$ cat config.mk
export PLATFORM = ihp-sg13g2
export DESIGN_NAME = vend_coin_controller
export DESIGN_NICKNAME = d
export VERILOG_FILES = /design/src/rtl/vend_coin_controller.sv
export SDC_FILE = /design/constraint.sdc
export NUM_CORES = 1
export LEC_CHECK = 0
export BUFFER_PORTS_ARGS = -buffer_cell sg13g2_buf_4
export CELL_PAD_IN_SITES_DETAIL_PLACEMENT = 1
export CELL_PAD_IN_SITES_GLOBAL_PLACEMENT = 2
export CORE_MARGIN = 24
export CORE_UTILIZATION = 29
export DETAILED_ROUTE_END_ITERATION = 12
export PLACE_DENSITY_LB_ADDON = 0.1
export SLEW_MARGIN = 20
export SYNTH_ARGS = -nofsm -noshare
export SYNTH_HDL_FRONTEND = slang
export SYNTH_SLANG_ARGS = --single-unit
$ cat constraint.sdc
create_clock -name DCLK -period 0.9 [get_ports DCLK]
set_input_delay 0.18 -clock DCLK [delete_from_list [all_inputs] [get_ports DCLK]]
set_output_delay 0.18 -clock DCLK [all_outputs]
set_load 0.05 [all_outputs]
$ cat src/rtl/vend_coin_controller.sv
// vend_coin_controller: coin-accepting vending control FSM.
//
// Accepts 5c/10c/25c coins, accumulates credit in 5c units, requests a
// dispense once credit covers the price, then pays change one coin per edge
// (largest coin that fits). All state updates on the falling edge of DCLK;
// DRES is an asynchronous active-low reset.
//
// Optional feature (macro VEND_TIMEOUT_EN): an 8-bit wait counter in VEND.
// If no dispense_ack arrives within TIMEOUT_CYC edges, the request drops,
// a sticky fault flag sets and the full credit is refunded via CHANGE.
// Without the macro VEND waits indefinitely and fault is tied low.
//
// Ports:
//   DCLK          in   clock, falling-edge active
//   DRES          in   async active-low reset
//   coin_valid    in   coin present this cycle
//   coin_type     in   00=5c 01=10c 10=25c 11=slug
//   cancel        in   refund request (honoured in ACCUM only)
//   dispense_ack  in   dispenser released the item
//   dispense_req  out  level request, high while in VEND
//   change_valid  out  one-edge pulse: eject change_coin
//   change_coin   out  coin to eject, coin_type encoding
//   coin_reject   out  one-edge pulse: return the inserted coin
//   credit        out  credit in 5c units
//   state_code    out  FSM state (0 IDLE, 1 ACCUM, 2 VEND, 3 CHANGE)
//   fault         out  sticky dispense-timeout flag
module vend_coin_controller #(
  parameter int unsigned PRICE_CENTS = 65,
  parameter int unsigned TIMEOUT_CYC = 255
) (
  input  logic       DCLK,
  input  logic       DRES,
  input  logic       coin_valid,
  input  logic [1:0] coin_type,
  input  logic       cancel,
  input  logic       dispense_ack,
  output logic       dispense_req,
  output logic       change_valid,
  output logic [1:0] change_coin,
  output logic       coin_reject,
  output logic [4:0] credit,
  output logic [3:0] state_code,
  output logic       fault
);

  // Elaboration-time guard on the configuration range.
  if ((PRICE_CENTS % 5) != 0 || PRICE_CENTS < 5 || PRICE_CENTS > 155 ||
      TIMEOUT_CYC < 1 || TIMEOUT_CYC > 255) begin : gen_bad_param
    $error("vend_coin_controller: parameter out of range");
  end

  localparam logic [4:0] Price = 5'(PRICE_CENTS / 5);

  typedef enum logic [3:0] {
    StIdle   = 4'd0,
    StAccum  = 4'd1,
    StVend   = 4'd2,
    StChange = 4'd3
  } state_e;

  state_e     state_q, state_d;
  logic [4:0] credit_q, credit_d;
  logic       req_q, req_d;
  logic       change_valid_q, change_valid_d;
  logic [1:0] change_coin_q, change_coin_d;
  logic       coin_reject_q, coin_reject_d;

  logic [2:0] coin_val;
  logic [5:0] coin_sum;
  logic       coin_ok;

  logic [1:0] chg_code;
  logic [2:0] chg_val;
  logic [4:0] chg_left;

`ifdef VEND_TIMEOUT_EN
  localparam logic [7:0] WaitLast = 8'(TIMEOUT_CYC - 1);
  logic [7:0] wait_q, wait_d;
  logic       fault_q, fault_d;
`endif

  always_comb begin
    coin_val = 3'd0;
    unique case (coin_type)
      2'b00:   coin_val = 3'd1;
      2'b01:   coin_val = 3'd2;
      2'b10:   coin_val = 3'd5;
      default: coin_val = 3'd0;
    endcase
  end

  // 6-bit sum so an overflow past 31 units is visible before truncation.
  assign coin_sum = {1'b0, credit_q} + {3'b000, coin_val};
  assign coin_ok  = coin_valid && (coin_type != 2'b11) && (coin_sum <= 6'd31);

  // Largest change coin that fits the remaining credit.
  always_comb begin
    if (credit_q >= 5'd5) begin
      chg_code = 2'b10;
      chg_val  = 3'd5;
    end else if (credit_q >= 5'd2) begin
      chg_code = 2'b01;
      chg_val  = 3'd2;
    end else begin
      chg_code = 2'b00;
      chg_val  = 3'd1;
    end
    chg_left = credit_q - {2'b00, chg_val};
  end

  always_comb begin
    state_d        = state_q;
    credit_d       = credit_q;
    change_valid_d = 1'b0;
    change_coin_d  = 2'b00;
    // Any presented coin is returned unless a state below accepts it.
    coin_reject_d  = coin_valid;
`ifdef VEND_TIMEOUT_EN
    fault_d        = fault_q;
`endif

    case (state_q)
      StIdle: begin
        if (coin_ok) begin
          credit_d      = coin_sum[4:0];
          coin_reject_d = 1'b0;
          state_d       = (coin_sum[4:0] >= Price) ? StVend : StAccum;
        end
      end
      StAccum: begin
        // cancel takes priority; a simultaneous coin stays rejected.
        if (cancel) begin
          state_d = StChange;
        end else if (coin_ok) begin
          credit_d      = coin_sum[4:0];
          coin_reject_d = 1'b0;
          if (coin_sum[4:0] >= Price) state_d = StVend;
        end
      end
      StVend: begin
        if (dispense_ack) begin
          credit_d = credit_q - Price;
          state_d  = (credit_q != Price) ? StChange : StIdle;
        end
`ifdef VEND_TIMEOUT_EN
        else if (wait_q == WaitLast) begin
          // Refund everything; credit is left untouched.
          fault_d = 1'b1;
          state_d = StChange;
        end
`endif
      end
      StChange: begin
        if (credit_q == 5'd0) begin
          state_d = StIdle;
        end else begin
          credit_d       = chg_left;
          change_valid_d = 1'b1;
          change_coin_d  = chg_code;
          if (chg_left == 5'd0) state_d = StIdle;
        end
      end
      default: begin
        state_d  = StIdle;
        credit_d = 5'd0;
      end
    endcase

    req_d = (state_d == StVend);
  end

`ifdef VEND_TIMEOUT_EN
  // Counts edges spent in VEND; restarts on every VEND entry.
  assign wait_d = (state_q == StVend && state_d == StVend) ? wait_q + 8'd1 : 8'd0;
`endif

  always_ff @(negedge DCLK or negedge DRES) begin
    if (!DRES) begin
      state_q        <= StIdle;
      credit_q       <= 5'd0;
      req_q          <= 1'b0;
      change_valid_q <= 1'b0;
      change_coin_q  <= 2'b00;
      coin_reject_q  <= 1'b0;
`ifdef VEND_TIMEOUT_EN
      wait_q         <= 8'd0;
      fault_q        <= 1'b0;
`endif
    end else begin
      state_q        <= state_d;
      credit_q       <= credit_d;
      req_q          <= req_d;
      change_valid_q <= change_valid_d;
      change_coin_q  <= change_coin_d;
      coin_reject_q  <= coin_reject_d;
`ifdef VEND_TIMEOUT_EN
      wait_q         <= wait_d;
      fault_q        <= fault_d;
`endif
    end
  end

  assign dispense_req = req_q;
  assign change_valid = change_valid_q;
  assign change_coin  = change_coin_q;
  assign coin_reject  = coin_reject_q;
  assign credit       = credit_q;
  assign state_code   = state_q;
`ifdef VEND_TIMEOUT_EN
  assign fault        = fault_q;
`else
  assign fault        = 1'b0;
`endif

endmodule

$ cat ihp-sg13g2_excerpts/config.mk
# Some lines of ihp-sg13g2/config.mk
# The design's config.mk overrides what is set with ?=.
export DONT_USE_CELLS += \
sg13g2_lgcp_1 \
sg13g2_sighold \
sg13g2_slgcp_1 \
sg13g2_dfrbp_2
export IO_PLACER_V ?= Metal2
export IO_PLACER_H ?= Metal3
export MIN_ROUTING_LAYER    ?= Metal2
export MAX_ROUTING_LAYER    ?= Metal5
$ cat ihp-sg13g2_excerpts/tech.lef
# Some lines of ihp-sg13g2/lef/sg13g2_tech.lef
LAYER Metal2
  TYPE ROUTING ;
  DIRECTION VERTICAL ;
  PITCH 0.48 ;
  WIDTH 0.20 ;
END Metal2
LAYER Metal3
  TYPE ROUTING ;
  DIRECTION HORIZONTAL ;
  PITCH 0.42 ;
  WIDTH 0.20 ;
END Metal3
LAYER Metal4
  TYPE ROUTING ;
  DIRECTION VERTICAL ;
  PITCH 0.48 ;
  WIDTH 0.20 ;
END Metal4
LAYER Metal5
  TYPE ROUTING ;
  DIRECTION HORIZONTAL ;
  PITCH 0.42 ;
  WIDTH 0.20 ;
END Metal5
# Some lines of ihp-sg13g2/lef/sg13g2_stdcell.lef
SITE CoreSite
  CLASS CORE ;
  SIZE 0.48 BY 3.78 ;
END CoreSite
$ cat ihp-sg13g2_excerpts/setRC.tcl
# Some lines of ihp-sg13g2/setRC.tcl
# kohm/um and pF/um, for estimates until the routed wires are extracted.
set_layer_rc -layer Metal2 -resistance 2.53519E-03 -capacitance 1.69121E-04
set_layer_rc -layer Metal3 -resistance 1.54329E-03 -capacitance 1.82832E-04
set_layer_rc -layer Metal4 -resistance 6.31424E-04 -capacitance 1.66454E-04
set_layer_rc -layer Metal5 -resistance 6.84051E-04 -capacitance 8.57431E-05
set_wire_rc -signal -resistance 2.07259E-03 -capacitance 1.73072E-04
set_wire_rc -clock -resistance 2.48603E-03 -capacitance 1.44812E-04
$ cat ihp-sg13g2_excerpts/cells.lib
/* Excerpt of the cell library that the flow read, with its values unchanged. Cells: for some kinds
   of gate, the type with the most total area after synthesis of run 1. The tables are samples, cut
   to their first index points. Everything else is left out. */
/* ihp-sg13g2/lib/sg13g2_stdcell_typ_1p20V_25C.lib */
library (sg13g2_stdcell_typ_1p20V_25C) {
  delay_model : table_lookup;
  capacitive_load_unit (1,pf);
  leakage_power_unit : "1pW";
  time_unit : "1ns";
  voltage_unit : "1V";
  nom_temperature : 25;
  nom_voltage : 1.2;
  operating_conditions (sg13g2_stdcell_typ_1p20V_25C) {
    process : 1;
    temperature : 25;
    voltage : 1.2;
  }
  power_lut_template (POWER_7x7ds1) {
    variable_1 : input_transition_time;
    variable_2 : total_output_net_capacitance;
  }
  power_lut_template (passive_POWER_7x1ds1) {
    variable_1 : input_transition_time;
  }
  cell (sg13g2_a21oi_1) {
    area : 9.072;
    cell_leakage_power : 114.477;
    pin (Y) {
      direction : "output";
      function : "!((A1*A2)+B1)";
      internal_power () {
        related_pin : "B1";
        rise_power (POWER_7x7ds1) {
          index_1 ("0.0186, 0.0966");
          index_2 ("0.001, 0.0234");
          values ( \
            "0.00220478, 0.00264468", \
            "0.00214634, 0.00240001" \
          );
        }
      }
    }
    pin (A1) {
      direction : "input";
      capacitance : 0.00301392;
      rise_capacitance : 0.00298592;
      fall_capacitance : 0.00304192;
    }
    pin (A2) {
      direction : "input";
      capacitance : 0.00304949;
      rise_capacitance : 0.00309582;
      fall_capacitance : 0.00300316;
    }
    pin (B1) {
      direction : "input";
      capacitance : 0.00287829;
      rise_capacitance : 0.0029488;
      fall_capacitance : 0.00280779;
    }
  }
  cell (sg13g2_dfrbpq_1) {
    area : 48.9888;
    cell_leakage_power : 510.516;
    pin (Q) {
      direction : "output";
      function : "IQ";
    }
    pin (CLK) {
      direction : "input";
      capacitance : 0.00276968;
      rise_capacitance : 0.00296935;
      fall_capacitance : 0.00253673;
      internal_power () {
        rise_power (passive_POWER_7x1ds1) {
          index_1 ("0.0186, 0.0966");
          values ( \
            "0.0110468, 0.0106605" \
          );
        }
      }
    }
    pin (D) {
      direction : "input";
      capacitance : 0.00141962;
      rise_capacitance : 0.00140953;
      fall_capacitance : 0.00142972;
    }
    pin (RESET_B) {
      direction : "input";
      capacitance : 0.00508666;
      rise_capacitance : 0.00509659;
      fall_capacitance : 0.00507838;
    }
    ff (IQ,IQN) {
      clear : "RESET_B'";
      clocked_on : "CLK";
      next_state : "D";
    }
  }
  cell (sg13g2_nor2_1) {
    area : 7.2576;
    cell_leakage_power : 82.9235;
    pin (Y) {
      direction : "output";
      function : "!(A+B)";
    }
    pin (A) {
      direction : "input";
      capacitance : 0.00304068;
      rise_capacitance : 0.00301218;
      fall_capacitance : 0.00306918;
    }
    pin (B) {
      direction : "input";
      capacitance : 0.00291906;
      rise_capacitance : 0.00299277;
      fall_capacitance : 0.00284534;
    }
  }
  cell (sg13g2_o21ai_1) {
    area : 9.072;
    cell_leakage_power : 126.64;
    pin (Y) {
      direction : "output";
      function : "!((A1+A2)*B1)";
    }
    pin (A1) {
      direction : "input";
      capacitance : 0.00337155;
      rise_capacitance : 0.00346418;
      fall_capacitance : 0.00327892;
    }
    pin (A2) {
      direction : "input";
      capacitance : 0.0033406;
      rise_capacitance : 0.00352754;
      fall_capacitance : 0.00315366;
    }
    pin (B1) {
      direction : "input";
      capacitance : 0.00320963;
      rise_capacitance : 0.00329962;
      fall_capacitance : 0.00311964;
    }
  }
}
* The excerpt's cells in the synthesized netlist of run 1
** Instances and area
- dfrbpq_1 :: count 12, area 587.9 µm²
- a21oi_1 :: count 17, area 154.2 µm²
- nor2_1 :: count 14, area 101.6 µm²
- o21ai_1 :: count 10, area 90.7 µm²
- types not in the excerpt (24) :: count 81, area 770.9 µm²
- total :: count 134, area 1705.3 µm²

==> load_flow_metrics.sql, run 1 <==
INSERT INTO impl_metrics (metric_group, metric, value, unit) VALUES
('pwr', 'cellLeakagePower', '155', 'nW'),
('synthesis', 'yosys.area.top_type', 'dfrbpq_1', ''),
('synthesis', 'yosys-top-cells-area', 'dfrbpq_1 34%, a21oi_1 9.0%, nor2_1 6.0%, o21ai_1 5.3%, nand2_1 4.3%', ''),
('placed_design', 'finalWeightedCongestion', '0.488', ''),
('timing', 'timing.clock.skew', '0.00921', 'ns'),
('outcome', 'violations', 'setup timing', ''),
('run', 'max_cap_violations', '0', ''),
('routing', 'drc_errors', '0', ''),
('clock_network', 'h-tree-depth', '1', ''),
('timing', 'maxSlewHeadroom', '0.918', ''),
('clock_network', 'cts.sink_count', '12', ''),
('synthesis', 'synth_seq_cells', '12', ''),
('clock_network', 'cts.reportedPaths.clkPinSlew', '0.03', 'ns'),
('timing', 'number_of_max_fanout_violations_in_the_final_report', '0', ''),
('timing', 'finalHoldViolCount', '0', ''),
('clock_network', 'cts_root_buffer', 'buf_4', ''),
('routing', 'detail_route.wirelength', '5340', 'um'),
('routing', 'metal2Wirelength', '3010', 'um'),
('synthesis', 'post_synth.cell_area_avg', '12.7', 'sq um'),
('placed_design', 'dp.final_hpwl', '4220', 'um'),
('synthesis', 'syn-cell-area', '0.00171', 'sq mm'),
('floorplanning', 'top_level_ports', '22', ''),
('timing', 'rsz0062_at_grt', 'true', ''),
('synthesis', 'synth_cells', '134', ''),
('clock_network', 'worst_skew_pair.late_latency', '0.19', 'ns'),
('routing', 'ant_nets', '0', ''),
('final_layout', 'layout.cells.non_filler', '226', ''),
('synthesis', 'synth.lib_cells_used.distinct', '28', ''),
('floorplanning', 'die_height', '125', 'um'),
('final_layout', 'n_antenna_cell', '0', ''),
('timing', 'finalSetupViolCount', '22', ''),
('placed_design', 'placement.cell_area', '0.00239', 'sq mm'),
('grt', 'grt_overflow', '0', ''),
('clock_network', 'cts_tree', 'built', ''),
('placed_design', 'io_buffer_count', '18', ''),
('final_layout', 'final_net_count', '235', ''),
('outcome', 'run_status', 'finished with violations', ''),
('timing', 'timing_worst_slew_pin_value', '0.207', 'ns'),
('routing', 'drt_first_pass_iters', '4', ''),
('placed_design', 'numPlacedInstances', '199', ''),
('synthesis', 'synth_most_common_cell', 'a21oi_1', ''),
('routing', 'route.metal3.wl', '2250', 'um'),
('floorplanning', 'initial_utilization', '0.311', ''),
('final_layout', 'area_delta_synth_final', '75.0', '%'),
('synthesis', 'synthFlopType', 'dfrbpq_1', ''),
('synthesis', 'synth_top_cell_area_share', '0.345', ''),
('worst_setup_path', 'critical_path.startpoint_type', 'primary input', ''),
('floorplanning', 'die_w', '125', 'um'),
('worst_setup_path', 'reg2reg_slack', '-0.24', 'ns'),
('worst_setup_path', 'crit_type', 'primary input to flip-flop', ''),
('worst_setup_path', 'max_fanout_on_critical_path', '5', ''),
('floorplanning', 'design.die.area', '0.0155', 'sq mm'),
('grt', 'global_route.usage.total', '0.0478', ''),
('floorplanning', 'core', '0.00548', 'sq mm'),
('routing', 'dr_total_vias', '1261', ''),
('min_path', 'hp-class', 'flip-flop to flip-flop', ''),
('clock_network', 'clk_path_buf_depth', '2', ''),
('routing', 'avgViaCountPerCell', '5.58', ''),
('pwr', 'fin_total_pwr', '4.98', 'mW'),
('routing', 'wl_metal4', '88', 'um'),
('floorplanning', 'rows', '19', ''),
('worst_setup_path', 'endpoint_kind', 'flip-flop', ''),
('grt', 'grt_max_degree', '9', ''),
('worst_setup_path', 'worst_ep_required_time', '0.51', 'ns'),
('floorplanning', 'num_tap_cells', '0', ''),
('pwr', 'power-per-cell-area', '1670', 'mW/mm^2'),
('timing', 'drv_slew', '0', ''),
('grt', 'number_of_antenna_violations_at_the_first_check_in_global_routing', '0', ''),
('worst_setup_path', 'worst_endpoint_data_arrival_time', '0.94', 'ns'),
('synthesis', 'synth.yosys.warnings', '1', ''),
('grt', 'first_global_vias', '1327', ''),
('pwr', 'ir_drop', '10400', 'uV'),
('synthesis', 'synth.top_cells.by_count', '17 x a21oi_1, 14 x nor2_1, 12 x dfrbpq_1, 10 x nand2_1, 10 x o21ai_1', ''),
('final_layout', 'drive_gt1_frac', '0.323', ''),
('routing', 'routedWlPerCell', '23.6', 'um'),
('routing', 'first_iter_violations', '79', ''),
('synthesis', 'synth-seq-area-share', '0.345', ''),
('timing', 'postLayoutSetupSlackWorst', '-0.426', 'ns'),
('final_layout', 'final_cell_area', '0.00298', 'sq mm'),
('clock_network', 'cts-buffers-inserted', '3', ''),
('grt', 'global_route_wire_length_before_repair', '8640', 'um'),
('placed_design', 'pre_cts_ws', '-0.684', 'ns');
[sequential cells by signal, indices dropped and copies added (netlist names)]
signal / cells
coin_reject: 1
state_code: 2
change_valid: 1
dispense_req: 1
change_coin: 2
credit: 5
[path summary, 6_finish.rpt]
path	start	to	cells past startpoint
max in group asynchronous	DRES	coin_reject	2
worst min register to register	credit[1]	credit[1]	3
worst min-delay path	credit[1]	credit[1]	3
min in group asynchronous	DRES	dispense_req	2
worst max-delay path	coin_type[1]	credit[2]	8
worst max register to register	credit[3]	state_code[1]	7
[metal layers]
layer	share of wire	global-route usage	up-vias
Metal1	-	-	658
Metal2	0.56	0.127	584
Metal3	0.42	0.0706	19
Metal4	0.016	0	0
Metal5	0	0	-
[power breakdown]
part	switching, mW	internal, mW
registers	0.121	1.09
clock network	0.198	0.165
logic	1.76	1.64
total	2.08	2.90
[metrics by stage]
| stage | utilization | hold WS [ns] | setup TNS (ns) |
|---|---|---|---|
| 2_1_floorplan | - | 0.388 | -3.93 |
| 3_3_place_gp | 0.435 | 0.372 | -6.64 |
| 3_5_place_dp | 0.435 | 0.380 | -6.88 |
| 4_1_cts | 0.514 | 0.415 | -6.35 |
| 5_1_grt | 0.545 | 0.467 | -7.01 |
| 6_report | 0.545 | 0.440 | -6.12 |
[kinds of logic after synthesis]
logic type      after synthesis  share of synthesized area
compound gates               40                      0.240
simple gates                 62                      0.322
buf+inv                      18                     0.0798
other cells                   1                    0.00426
xor+xnor                      1                    0.00851
flops                        12                      0.345
[critical path, cell delays in order]
cell and delay, ns:
buf_16 0.05, or2_1 0.06, nand4_1 0.16, a21oi_2 0.16
a21oi_2 0.11, buf_2 0.10, buf_1 0.06, a21oi_1 0.06
[cells in the final DEF, fill, tap and decap left out, types with 3 or more instances in the layout]
cell type and count:
a21oi_2 8, inv_1 20, buf_1 46, a221oi_1 3, nor3_2 3, nand2_2 3
nand3_1 7, buf_2 12, o21ai_1 10, a21o_1 3, nand4_1 4, dfrbpq_2 12
buf_4 7, nand2b_1 6, nor2_1 12, nor2b_1 5, buf_8 18, a21oi_1 11
a22oi_1 5, tielo 3, buf_16 5, nand2_1 8
[cell type report]
class / instances / area [sq um]
tie: 3 / 21.8
fill: 416 / 2500
sequential: 12 / 610
timing repair buffer: 85 / 1150
inverter: 8 / 43.5
clock inverter: 12 / 65.3
multi-input combinational: 103 / 1050
clock buffer: 3 / 43.5
[what timing repair did]
item / 4_1_cts / 5_1_grt
pin swaps: 15 / 8
resized for setup: 31 / 13
setup endpoints to repair: 23 / 23
hold buffers: 0 / 0
setup buffers: 10 / 5
(Power assumes the default switching activity.)
==> run 2, diff against run 1 <==
- CAP_MARGIN: unset -> 30
- CELL_PAD_IN_SITES_DETAIL_PLACEMENT: 1 -> 0
- CELL_PAD_IN_SITES_GLOBAL_PLACEMENT: 2 -> 1
- CORE_UTILIZATION: 29 -> 30
==> run 2 against run 1 <==
  * The run still ends with setup timing unresolved
  * Via count is 5.8% lower
  * Register-to-register slack worse by 0.03 ns
  * Sequential share of layout area is 1.3 points higher
  * Non-clock buffer count is 3 lower
  * Clock power is 5.8% lower
  * Design area is 5.8% lower
  * Combinational power is 13% lower
  * Critical endpoint unchanged
  * Highest routed layer unchanged
==> load_flow_metrics.sql, run 2 (synthesis results as in run 1) <==
INSERT INTO impl_metrics (metric_group, metric, value, unit) VALUES
('outcome', 'run_status', 'finished with violations', ''),
('outcome', 'violations', 'setup timing', ''),
('final_layout', 'largest_register_ff_count', '5', ''),
('worst_setup_path', 'crit_type', 'primary input to flip-flop', ''),
('pwr', 'clock_power_share', '0.075', ''),
('min_path', 'hp-class', 'flip-flop to flip-flop', ''),
('timing', 'timing_worst_slew_pin_value', '0.172', 'ns'),
('floorplanning', 'design.die.area', '0.0152', 'sq mm'),
('worst_setup_path', 'worst_endpoint_data_arrival_time', '0.94', 'ns'),
('worst_setup_path', 'worst_ep_required_time', '0.50', 'ns'),
('floorplanning', 'top_level_ports', '22', ''),
('worst_setup_path', 'endpoint_kind', 'flip-flop', ''),
('routing', 'ant_nets', '0', ''),
('pwr', 'comb_power_share', '0.654', ''),
('clock_network', 'ctsHoldBuffers', '0', ''),
('worst_setup_path', 'cp_slowest_cell', 'nand4_1', ''),
('timing', 'setup_total_negative_slack', '-6.07', 'ns'),
('routing', 'routedWlPerCell', '20.6', 'um'),
('floorplanning', 'die_height', '123', 'um'),
('final_layout', 'area_delta_synth_final', '64.9', '%'),
('floorplanning', 'die_w', '123', 'um'),
('grt', 'global_route.usage.total', '0.0423', ''),
('grt', 'grt_overflow', '0', ''),
('clock_network', 'cts.sink_count', '12', ''),
('placed_design', 'placement.cell_area', '0.00238', 'sq mm'),
('grt', 'grt_util_metal4', '0.000903', ''),
('clock_network', 'cts-buffers-inserted', '3', ''),
('floorplanning', 'rows', '19', ''),
('run', 'max_cap_violations', '0', ''),
('final_layout', 'num-fill-cells', '345', ''),
('worst_setup_path', 'max_stage_delay', '0.16', 'ns'),
('timing', 'postLayoutSetupSlackWorst', '-0.434', 'ns'),
('pwr', 'cellLeakagePower', '181', 'nW'),
('final_layout', 'drive_gt1_frac', '0.274', ''),
('final_layout', 'layout_commonest_cell', 'buf_1', ''),
('floorplanning', 'num_tap_cells', '0', ''),
('worst_setup_path', 'cell_family_contributing_the_most_delay_on_the_critical_path', 'compound AO/OA/AOI/OAI gates', ''),
('timing', 'maxSlewHeadroom', '0.931', ''),
('grt', 'global_route_wire_length_before_repair', '7620', 'um'),
('clock_network', 'worst_skew_pair.late_latency', '0.18', 'ns'),
('routing', 'drt_first_pass_iters', '4', ''),
('routing', 'drc_errors', '0', ''),
('pwr', 'ir_drop', '10300', 'uV'),
('final_layout', 'mostFrequentLayoutCells', '49 x buf_1, 20 x inv_1, 15 x buf_8', ''),
('grt', 'grt_busiest_layer', 'Metal2', ''),
('clock_network', 'cts_root_buffer', 'buf_4', ''),
('timing', 'drv_slew', '0', ''),
('pwr', 'net-switching-power', '1.90', 'mW'),
('routing', 'dr_total_vias', '1188', ''),
('pwr', 'power-per-cell-area', '1610', 'mW/mm^2'),
('clock_network', 'h-tree-depth', '1', ''),
('timing', 'finalHoldViolCount', '0', ''),
('placed_design', 'dp.final_hpwl', '3660', 'um'),
('grt', 'grt.metal3_usage', '0.0638', ''),
('clock_network', 'cts.reportedPaths.clkPinSlew', '0.03', 'ns'),
('grt', 'first_global_vias', '1265', ''),
('grt', 'groute.layer.metal2.usage', '0.110', ''),
('final_layout', 'final_cell_area', '0.00281', 'sq mm'),
('worst_setup_path', 'max_fanout_on_critical_path', '5', ''),
('pwr', 'switching_share', '0.419', ''),
('floorplanning', 'core', '0.00541', 'sq mm'),
('worst_setup_path', 'worst_path_most_repeated_cell', 'a21oi_2', ''),
('routing', 'detail_route.wirelength', '4590', 'um'),
('worst_setup_path', 'worstPathCellList', 'buf_16 -> or2_2 -> nand4_1 -> a21oi_2 -> a21oi_2 -> a221oi_1 -> a21oi_1', ''),
('placed_design', 'finalWeightedCongestion', '0.482', ''),
('timing', 'number_of_max_fanout_violations_in_the_final_report', '0', ''),
('grt', 'grt_max_degree', '9', ''),
('final_layout', 'final_core_utilization', '0.520', ''),
('final_layout', 'final_net_count', '232', ''),
('timing', 'finalSetupViolCount', '22', ''),
('placed_design', 'io_buffer_count', '18', ''),
('grt', 'number_of_antenna_violations_at_the_first_check_in_global_routing', '0', ''),
('clock_network', 'clk_path_buf_depth', '2', ''),
('pwr', 'power.share.sequential', '0.271', ''),
('floorplanning', 'initial_utilization', '0.315', ''),
('clock_network', 'cts_tree', 'built', ''),
('worst_setup_path', 'critical_path.startpoint_type', 'primary input', ''),
('final_layout', 'n_antenna_cell', '0', ''),
('routing', 'avgViaCountPerCell', '5.33', ''),
('timing', 'timing.clock.skew', '0.00691', 'ns'),
('timing', 'rsz0062_at_grt', 'true', ''),
('pwr', 'internal_power_of_the_cells', '2.63', 'mW'),
('routing', 'first_iter_violations', '54', ''),
('worst_setup_path', 'timing.critical_path.buf_inv', '1', '');
## run 2: cell count changes in the layout (fill, tap and decap cells not counted), sizes merged
| cell | delta |
|---|---|
| buf | -3 |
## run 2: worst paths after layout
| check | startpoint | end | slack (ns) | depth (start not counted) |
|---|---|---|---|---|
| hold / removal | credit[1] | credit[1] | 0.39 | 2 |
| setup reg to reg | credit[3] | credit[2] | -0.27 | 7 |
| hold reg to reg | credit[1] | credit[1] | 0.39 | 2 |
| min in group asynchronous | DRES | coin_reject | 0.65 | 1 |
| setup / recovery | coin_type[0] | credit[2] | -0.43 | 7 |
| max in group asynchronous | DRES | change_coin[1] | 0.15 | 2 |
## run 2: per-stage QoR
stage / instances / total power [mW] / worst slack [ns] / hold slack [ns]
6_report: 223 / 4.53 / -0.434 / 0.393
5_1_grt: 223 / 4.90 / -0.520 / 0.421
4_1_cts: 222 / 4.45 / -0.432 / 0.398
3_5_place_dp: 198 / 3.73 / -0.643 / 0.377
3_3_place_gp: 198 / 3.74 / -0.641 / 0.373
2_1_floorplan: 136 / 2.75 / -0.502 / 0.388
## run 2: per-layer routing
| layer | wire length (um) | vias to the layer above |
|---|---|---|
| Metal5 | 0 | - |
| Metal4 | 66 | 0 |
| Metal3 | 1940 | 15 |
| Metal2 | 2590 | 521 |
| Metal1 | - | 652 |
## run 2: what timing repair did
| action | 4_1_cts | 5_1_grt |
|---|---|---|
| setup endpoints to repair | 21 | 24 |
| setup buffers | 10 | 2 |
| pin swaps | 10 | 10 |
| gates resized for setup | 23 | 10 |
## run 2: area by class of cell
cell class / count / area, sq um / area share
Clock inverter: 12 / 65.3 / 0.0232
Sequential cell: 12 / 610 / 0.217
Tie cell: 3 / 21.8 / 0.00774
Clock buffer: 3 / 43.5 / 0.0155
Multi-Input combinational cell: 103 / 1010 / 0.361
Inverter: 8 / 43.5 / 0.0155
Timing Repair Buffer: 82 / 1010 / 0.361
## run 2: tightest hold or removal path: cells and delay by family, from the launching register on
family | cells | cell delay (ns)
compound gates | 1 | 0.05
flops | 1 | 0.21
buf+inv | 1 | 0.09
## run 2: power by group through the flow
| stage | logic, mW | clock network (mW) | registers [mW] |
|---|---|---|---|
| CTS | 2.87 | 0.347 | 1.23 |
| floorplan | 1.14 | 0.0617 | 1.56 |
| global placement | 2.43 | 0.0617 | 1.25 |
| finish | 2.97 | 0.342 | 1.23 |
| detailed placement | 2.42 | 0.0617 | 1.25 |
| global route | 3.25 | 0.400 | 1.25 |
